`src/rtl/icache_loader.sv`:
```
// icache_loader: streams instruction words into I-cache port A starting at a
// base address, then reads the same range back and compares a running sum of
// the read data against the sum of the written data.
module icache_loader #(
    parameter int DATA = 32,
    parameter int ADDR = 10
) (
    input  logic            clk,
    input  logic            rst,
    input  logic            start,
    input  logic [ADDR-1:0] base_addr,
    input  logic [ADDR:0]   length,
    input  logic            s_valid,
    input  logic [DATA-1:0] s_data,
    output logic            s_ready,
    output logic            a_wr,
    output logic [ADDR-1:0] a_addr,
    output logic [DATA-1:0] a_din,
    input  logic [DATA-1:0] a_dout,
    output logic            busy,
    output logic            done,
    output logic            error
);

    typedef enum logic [1:0] {
        IDLE   = 2'd0,
        LOAD   = 2'd1,
        VERIFY = 2'd2,
        DONE   = 2'd3
    } state_t;

    state_t          state;
    state_t          state_nxt;

    logic [ADDR-1:0] base_r;
    logic [ADDR:0]   len_r;
    logic [ADDR:0]   wr_cnt;
    logic [ADDR:0]   rd_cnt;
    logic [DATA-1:0] wsum;
    logic [DATA-1:0] rsum;
    logic [DATA-1:0] rsum_nxt;

    // vld_p0 accompanies the read address on a_addr; vld_p1/vld_p2 follow the
    // request through the cache's two-cycle read latency.
    logic            vld_p0;
    logic            vld_p1;
    logic            vld_p2;

    logic            accept;
    logic            hs;
    logic            load_last;
    logic            rd_go;
    logic            rd_last;

    // State register.
    always_ff @(posedge clk) begin
        if (rst) begin
            state <= IDLE;
        end else begin
            state <= state_nxt;
        end
    end

    // Next-state decode.
    always_comb begin
        state_nxt = state;
        case (state)
            IDLE: begin
                if (accept) begin
                    state_nxt = (length == '0) ? DONE : LOAD;
                end
            end
            LOAD: begin
                if (load_last) begin
                    state_nxt = VERIFY;
                end
            end
            VERIFY: begin
                if (rd_last) begin
                    state_nxt = DONE;
                end
            end
            DONE: begin
                state_nxt = IDLE;
            end
            default: begin
                state_nxt = IDLE;
            end
        endcase
    end

    // Output and control decode; the final read is the one whose data is one
    // cycle from arriving once no further address is being presented.
    always_comb begin
        busy      = (state != IDLE);
        accept    = (state == IDLE) && start;
        hs        = (state == LOAD) && s_valid && s_ready;
        load_last = hs && ((wr_cnt + (ADDR+1)'(1)) == len_r);
        rd_go     = (state == VERIFY) && (rd_cnt != len_r);
        rd_last   = (state == VERIFY) && (rd_cnt == len_r) && !vld_p0 && vld_p1;
        rsum_nxt  = vld_p2 ? (rsum + a_dout) : rsum;
    end

    // Registered port-A drive, stream handshake, counters and checksums.
    always_ff @(posedge clk) begin
        if (rst) begin
            base_r  <= '0;
            len_r   <= '0;
            wr_cnt  <= '0;
            rd_cnt  <= '0;
            wsum    <= '0;
            rsum    <= '0;
            vld_p0  <= 1'b0;
            vld_p1  <= 1'b0;
            vld_p2  <= 1'b0;
            s_ready <= 1'b0;
            a_wr    <= 1'b0;
            a_addr  <= '0;
            a_din   <= '0;
            done    <= 1'b0;
            error   <= 1'b0;
        end else begin
            a_wr   <= hs;
            done   <= (state == DONE);
            vld_p0 <= rd_go;
            vld_p1 <= vld_p0;
            vld_p2 <= vld_p1;
            rsum   <= accept ? '0 : rsum_nxt;

            if (accept) begin
                base_r  <= base_addr;
                len_r   <= length;
                wr_cnt  <= '0;
                rd_cnt  <= '0;
                wsum    <= '0;
                error   <= 1'b0;
                s_ready <= (length != '0);
            end

            if (hs) begin
                a_addr <= base_r + wr_cnt[ADDR-1:0];
                a_din  <= s_data;
                wsum   <= wsum + s_data;
                wr_cnt <= wr_cnt + (ADDR+1)'(1);
            end

            if (load_last) begin
                s_ready <= 1'b0;
            end

            if (rd_go) begin
                a_addr <= base_r + rd_cnt[ADDR-1:0];
                rd_cnt <= rd_cnt + (ADDR+1)'(1);
            end

            if (state == DONE) begin
                error <= (rsum_nxt != wsum);
            end
        end
    end

endmodule
```
`config.mk`:
```
export PLATFORM = asap7
export DESIGN_NAME = icache_loader
export DESIGN_NICKNAME = d
export VERILOG_FILES = /design/src/rtl/icache_loader.sv
export SDC_FILE = /design/constraint.sdc
export NUM_CORES = 1
export LEC_CHECK = 0
export BUFFER_PORTS_ARGS = -buffer_cell BUFx4_ASAP7_75t_R
export CAP_MARGIN = 20
export CORE_MARGIN = 1.2
export CORE_UTILIZATION = 61
export CORNER = TC
export CTS_CLUSTER_DIAMETER = 8
export DETAILED_ROUTE_END_ITERATION = 10
export PLACE_DENSITY = 0.89
export REMOVE_ABC_BUFFERS = 1
export SLEW_MARGIN = 20
export SYNTH_ARGS = -nofsm -noshare
export SYNTH_HDL_FRONTEND = slang
export SYNTH_SLANG_ARGS = --single-unit
export TNS_END_PERCENT = 10
```
`constraint.sdc`:
```
# times in ps, capacitances in fF
create_clock -name clk -period 680 [get_ports clk]
set_clock_uncertainty 10 [all_clocks]
set_input_delay 136 -clock clk [delete_from_list [all_inputs] [get_ports clk]]
set_output_delay 136 -clock clk [all_outputs]
set_load 5 [all_outputs]
```
Word level (Yosys, flattened, before mapping)
Cells that the tools add are included.

Bits in registers: 158. Bits of input ports: 89. Output and inout bits: 47. Logic and storage cells: 67.

Add/subtract/negate cells: 6. Equality and inequality tests: 10. Muxes and demuxes: 15. Reductions and logical operators: 20.

Operators by type and width (count): 32-bit two-way mux (3); 32-bit adder (2); 11-bit two-way mux (3); 32-bit != test (1); 11-bit by 1-bit adder with 11-bit output (second input constant) (2); 11-bit equality test (2); 10-bit adder (2); 10-bit two-way mux (2); 11-bit zero test (1); 11-bit != test (1); 11-bit nonzero test (1); 2-bit nonzero test (5); 1-bit logical AND (8); 2-bit two-way mux (4); 2-bit one-hot mux with 4 select lines (1); 2-bit != test (second input constant) (3); 2-bit equality test (second input constant) (2); 2-bit OR reduction (2); 3-bit AND reduction (1); 2-bit by 1-bit equality test with 1-bit output (second input constant) (1); 2-bit zero test (1); 1-bit two-way mux (2); 1-bit zero test (1).

Longest topological paths before layout
Depth in word-level cells: 6. Depth in mapped cells: 23. Depth with buffers taken out: 20.

Least setup slack after synthesis
Ideal clock, no wire load.

Path type: reg2reg. Start point: reg len_r[7]. End point: reg a_addr[9]. Library setup time: 17.2 ps. Arrival time: 610.0 ps. Data required time: 652.8 ps. Path slack: 42.8 ps. Stages on the path, launching flop included: 22. Path buffers: 2. Clock period less this slack: 637.2 ps. Cell sequence: DFFHQNx1 -> XNOR2x2 -> AND4x1 -> NAND2x1 -> OAI21x1 -> BUFx2 -> BUFx2 -> OA21x2 -> FAx1 -> INVx1 -> FAx1 -> INVx1 -> FAx1 -> FAx1 -> INVx1 -> MAJx2 -> MAJx2 -> MAJx2 -> MAJx2 -> XNOR2x2 -> AO21x1 -> AND2x2.

Cells in the longest elaborated chain, start to end: 3. Elaborated cells on any way between the ends: 4. Classes of those cells: eq/ne: 1; mux: 1; reduce/logical: 2.

RTL lines: start, declared (RTL line 36) `logic [ADDR:0] len_r;`; start signal, assigned (RTL line 132) `len_r <= length;`; 11-bit != test (*) (RTL line 99) `rd_go = (state == VERIFY) && (rd_cnt != len_r);`; 1-bit logical AND (*) (RTL line 99); 10-bit two-way mux / 2-bit nonzero test (equally long branches); end signal, assigned (RTL line 141) `a_addr <= base_r + wr_cnt[ADDR-1:0];`; end signal, assigned (RTL line 152) `a_addr <= base_r + rd_cnt[ADDR-1:0];`; end, declared (RTL line 17) `output logic [ADDR-1:0] a_addr,`.

Every way passes the cells marked *; elsewhere a longest branch is shown, timed or not. A chain may end at the register's enable or synchronous reset.

Worst setup path in the final report
Start point: reg rd_cnt[0]. End point: reg a_addr[9].

Cells in the longest elaborated chain, start to end: 3. Elaborated cells on any way between the ends: 5. Classes of those cells: add/sub: 1; eq/ne: 1; mux: 1; reduce/logical: 2.

RTL lines: start, declared (RTL line 38) `logic [ADDR:0] rd_cnt;`; start signal, assigned (RTL line 153) `rd_cnt <= rd_cnt + (ADDR+1)'(1);`; branches (longest 3 deep; another with 10-bit adder).

Parallel ways; which one is timed is not known.

==> run_results.csv <==
group,metric,value,unit
outcome,outcome,"finished, final reports clean",
worst_setup_path,r2r-start,"rd_cnt[0]$_SDFFE_PP0P_",
clock_network,htree_levels,4,
clock_network,clk_latency,88,ps
floorplan,die_width,20.4,µm
yosys,ys_warn_count,1,
timing,period_share,93.0,%
pwr,ir_drop,1.92,mV
timing,rsz0062_at_grt,"no",
floorplan,die_h,20.4,µm
yosys,synth_cell_types,49,
yosys,syn_inst,1644,
placement,portBuffers,135,
worst_hold_path,whs_path_depth,1,
worst_setup_path,endpoint_kind,"register",
timing,setup_violations,0,
detailed_routing,drtPass1Iterations,4,
clock_network,clockBufferDepth,2,
worst_setup_path,worstPathCellList,"XOR2x2, OR4x1, OA31x2, NAND2x1, OAI21x1, NOR2x1, FAx1, INVx1, FAx1, INVx1, FAx1, FAx1, INVx1, MAJx2, MAJx2, MAJx2, MAJx2, XNOR2x2, AO21x1, AND2x2",
floorplan,start_util,62.8,%
final_layout,post-route-util,68.5,%
pwr,power_frac_seq,43.3,%
pwr,p_leak,226,nW
timing,drv_slew,0,
worst_setup_path,critPathLaunchType,"register",
clock_network,numCtsBuffers,17,
global_route,grt_use_total,12.2,%
yosys,synthFlopType,"DFFHQNx1",
yosys,syn_area,197,µm²
clock_network,cts_tree,"built",
worst_setup_path,cp.arrival,695,ps
floorplan,coreArea,314,µm²
pwr,p_clk_share,37.4,%
yosys,ys_seq_area_share,23.4,%
detailed_routing,drt-total-wl,4.25,mm
floorplan,dieArea,415,µm²
global_route,grt_start_max_net_pins,100,
yosys,synth.ff_latch_count,158,
timing,fin_ws,47.4,ps
worst_setup_path,cp_slowest_cell,"DFFHQNx1",
pwr,p_int,0.498,mW
global_route,gr-total-overflow,0,
yosys,yosysTopAreaCell,"DFFHQNx1",
detailed_routing,wl_per_cell,2.27,µm
pwr,pwr-share-comb,19.3,%
worst_setup_path,critPathKind,"register to register",
detailed_routing,via_per_inst,8.07,
worst_setup_path,rrSetupSlack,47,ps
clock_network,cts_root_buf,"BUFx4",
run,maxCapViolCount,0,
detailed_routing,m4RoutedLength,466,µm
floorplan,rows,65,
timing,worst_pin_slew,220,ps
final_layout,drive_above_1_share,47.9,%
timing,fmax,1.58,GHz
worst_setup_path,reg2reg_depth,20,
detailed_routing,vias,15100,
clock_network,clock_sinks,158,
final_layout,fillers,1568,
final_layout,syn_to_final_growth,9.09,%
worst_hold_path,min_path_type,"register to register",
pwr,p_sw,0.180,mW
final_layout,layout_commonest_cell,"INVx1",
worst_hold_path,min-delay-start,"vld_p0$_SDFF_PP0_",
timing,relSlewSlack,31.3,%
final_layout,layout.nets,1829,
clock_network,post-cts-setup-buffers,0,
worst_setup_path,required,742,ps
clock_network,hold_buffers,0,
floorplan,ioPinCount,136,
worst_setup_path,critPathMaxStageDelay,77,ps
placement,gp_congestion,0.595,
timing,hold_viol_final,0,
detailed_routing,wl_m2,1.53,mm
worst_setup_path,regToRegEndpoint,"a_addr[9]$_SDFFE_PP0P_",
final_layout,most-common-layout-cells,"INVx1, AND2x2, DFFHQNx1, XNOR2x2, BUFx4",
timing,final.min_clock_period,633,ps
placement,dpl.hpwl,3.25,mm
clock_network,clkSlewWorstSetupHoldPaths,16,ps
yosys,avgSynthCellArea,0.120,µm²
detailed_routing,dr_wl_m3,2.10,mm
placement,dp_slack,2.75,ps
yosys,yosys.area.top_type_share,23.4,%
final_layout,antennaDiodeCount,0,
worst_setup_path,crit_path_max_fanout,7,
worst_hold_path,worstHoldEndpoint,"vld_p1$_SDFF_PP0_",
detailed_routing,drt_first_iter_violations,349,
pwr,power.density,3160,nW/µm²
detailed_routing,drc,0,
timing,tns,0,ps
pwr,swShare,26.6,%
detailed_routing,ant_nets,0,
global_route,grt_pass1_vias,13900,
yosys,async_flop_share,0,%
timing,timing.hold.ws,42.8,ps
yosys,synth_area_leaders,"DFFHQNx1, XNOR2x2, AND2x2",
global_route,grt_first_pass_wirelength,6.69,mm
clock_network,cts_resized,0,
==> cells by family (layout without fill, tap and decap cells) <==
| kind of cell | after synthesis | count (layout) | synth area share (%) |
|---|---|---|---|
| DFF | 158 | 158 | 23.4 |
| AOI/OAI and AO/OA | 408 | 408 | 23.6 |
| adders and majority gates | 50 | 50 | 3.56 |
| buffers and inverters | 257 | 357 | 7.15 |
| xor gates and xnor gates | 184 | 184 | 15.0 |
| and+or+nand+nor | 587 | 587 | 27.3 |
==> state kept, by name (all words and copies together) (netlist names) <==
signal	flops
a_addr	10
state	2
rd_cnt	11
vld_p1	1
vld_p2	1
len_r	11
rsum	32
vld_p0	1
a_din	32
a_wr	1
wsum	32
base_r	10
done	1
error	1
s_ready	1
wr_cnt	11
==> power by group through the flow <==
stage	clock network (mW)	registers (mW)	logic, mW
final	0.254	0.293	0.131
after CTS	0.255	0.294	0.130
after global placement	0	0.302	0.129
after detailed placement	0	0.303	0.130
after floorplan	0	0.302	0.0930
after global routing	0.264	0.293	0.136
==> area by class of cell <==
class                      instances  area (µm²)  share of cell area [%]
clock buffer                      22        4.55                    2.12
clock inverter                     7       0.612                   0.285
inverter                         176        7.74                    3.60
multi-input combinational       1229         137                    63.7
sequential                       158        46.1                    21.5
tap                              130        3.79                    1.76
timing repair buffer             152        15.3                    7.11
==> synthesized netlist by cell type (7+ instances only) <==
library cell  instances
OA211x2             101
OR2x2                65
BUFx2                73
AND4x1               23
AND2x2              159
INVx1               174
OAI21x1              20
AO21x1               90
NOR2x1               67
NAND3x1               7
AOI21x1              33
OAI22x1              10
MAJx2                43
OR3x1                51
AO22x1               16
XOR2x2               38
AO221x1              13
XNOR2x2             142
OR4x1                28
AND3x1               72
OR5x1                12
AO32x1               13
OA21x2               84
DFFHQNx1            158
NAND2x1              89
==> per-stage QoR <==
step                      area [µm²]  total power [mW]  cells
after detailed placement         210             0.432   1845
after global placement           210             0.431   1845
after CTS                        215             0.679   1874
after floorplan                  191             0.394   1563
final                            215             0.678   1874
after global routing             215             0.693   1874
==> how the worst max path moves through the flow <==
stage,startpoint,to,cells past startpoint
2_1_floorplan,rst,error$_SDFFE_PP0P_,12
3_3_place_gp,a_dout[0],error$_SDFFE_PP0P_,16
3_5_place_dp,a_dout[0],error$_SDFFE_PP0P_,16
4_1_cts,rd_cnt[0]$_SDFFE_PP0P_,a_addr[9]$_SDFFE_PP0P_,20
5_1_grt,rd_cnt[0]$_SDFFE_PP0P_,a_addr[9]$_SDFFE_PP0P_,20
6_report,rd_cnt[0]$_SDFFE_PP0P_,a_addr[9]$_SDFFE_PP0P_,20
==> critical path, delay by kind of cell (launching register included) <==
family                   cells  cell delay, ps
AO/OA/AOI/OAI                3              70
AND/OR/NAND/NOR              4              97
XOR/XNOR                     2              68
adder cells (fa/ha/maj)      8             239
flip-flops                   1              77
buffers and inverters        3              53
==> per-layer routing <==
| layer | vias to the layer above | track usage, % | part of all wire (%) |
|---|---|---|---|
| M2 | 8211 | 27.8 | 36 |
| M1 | 5805 | - | - |
| M5 | 0 | 3.04 | 3.6 |
| M3 | 976 | 25.5 | 49 |
| M7 | - | 0 | 0 |
| M4 | 127 | 2.73 | 11 |
| M6 | 0 | 0 | 0 |
Power figures use the tool's default switching activity.
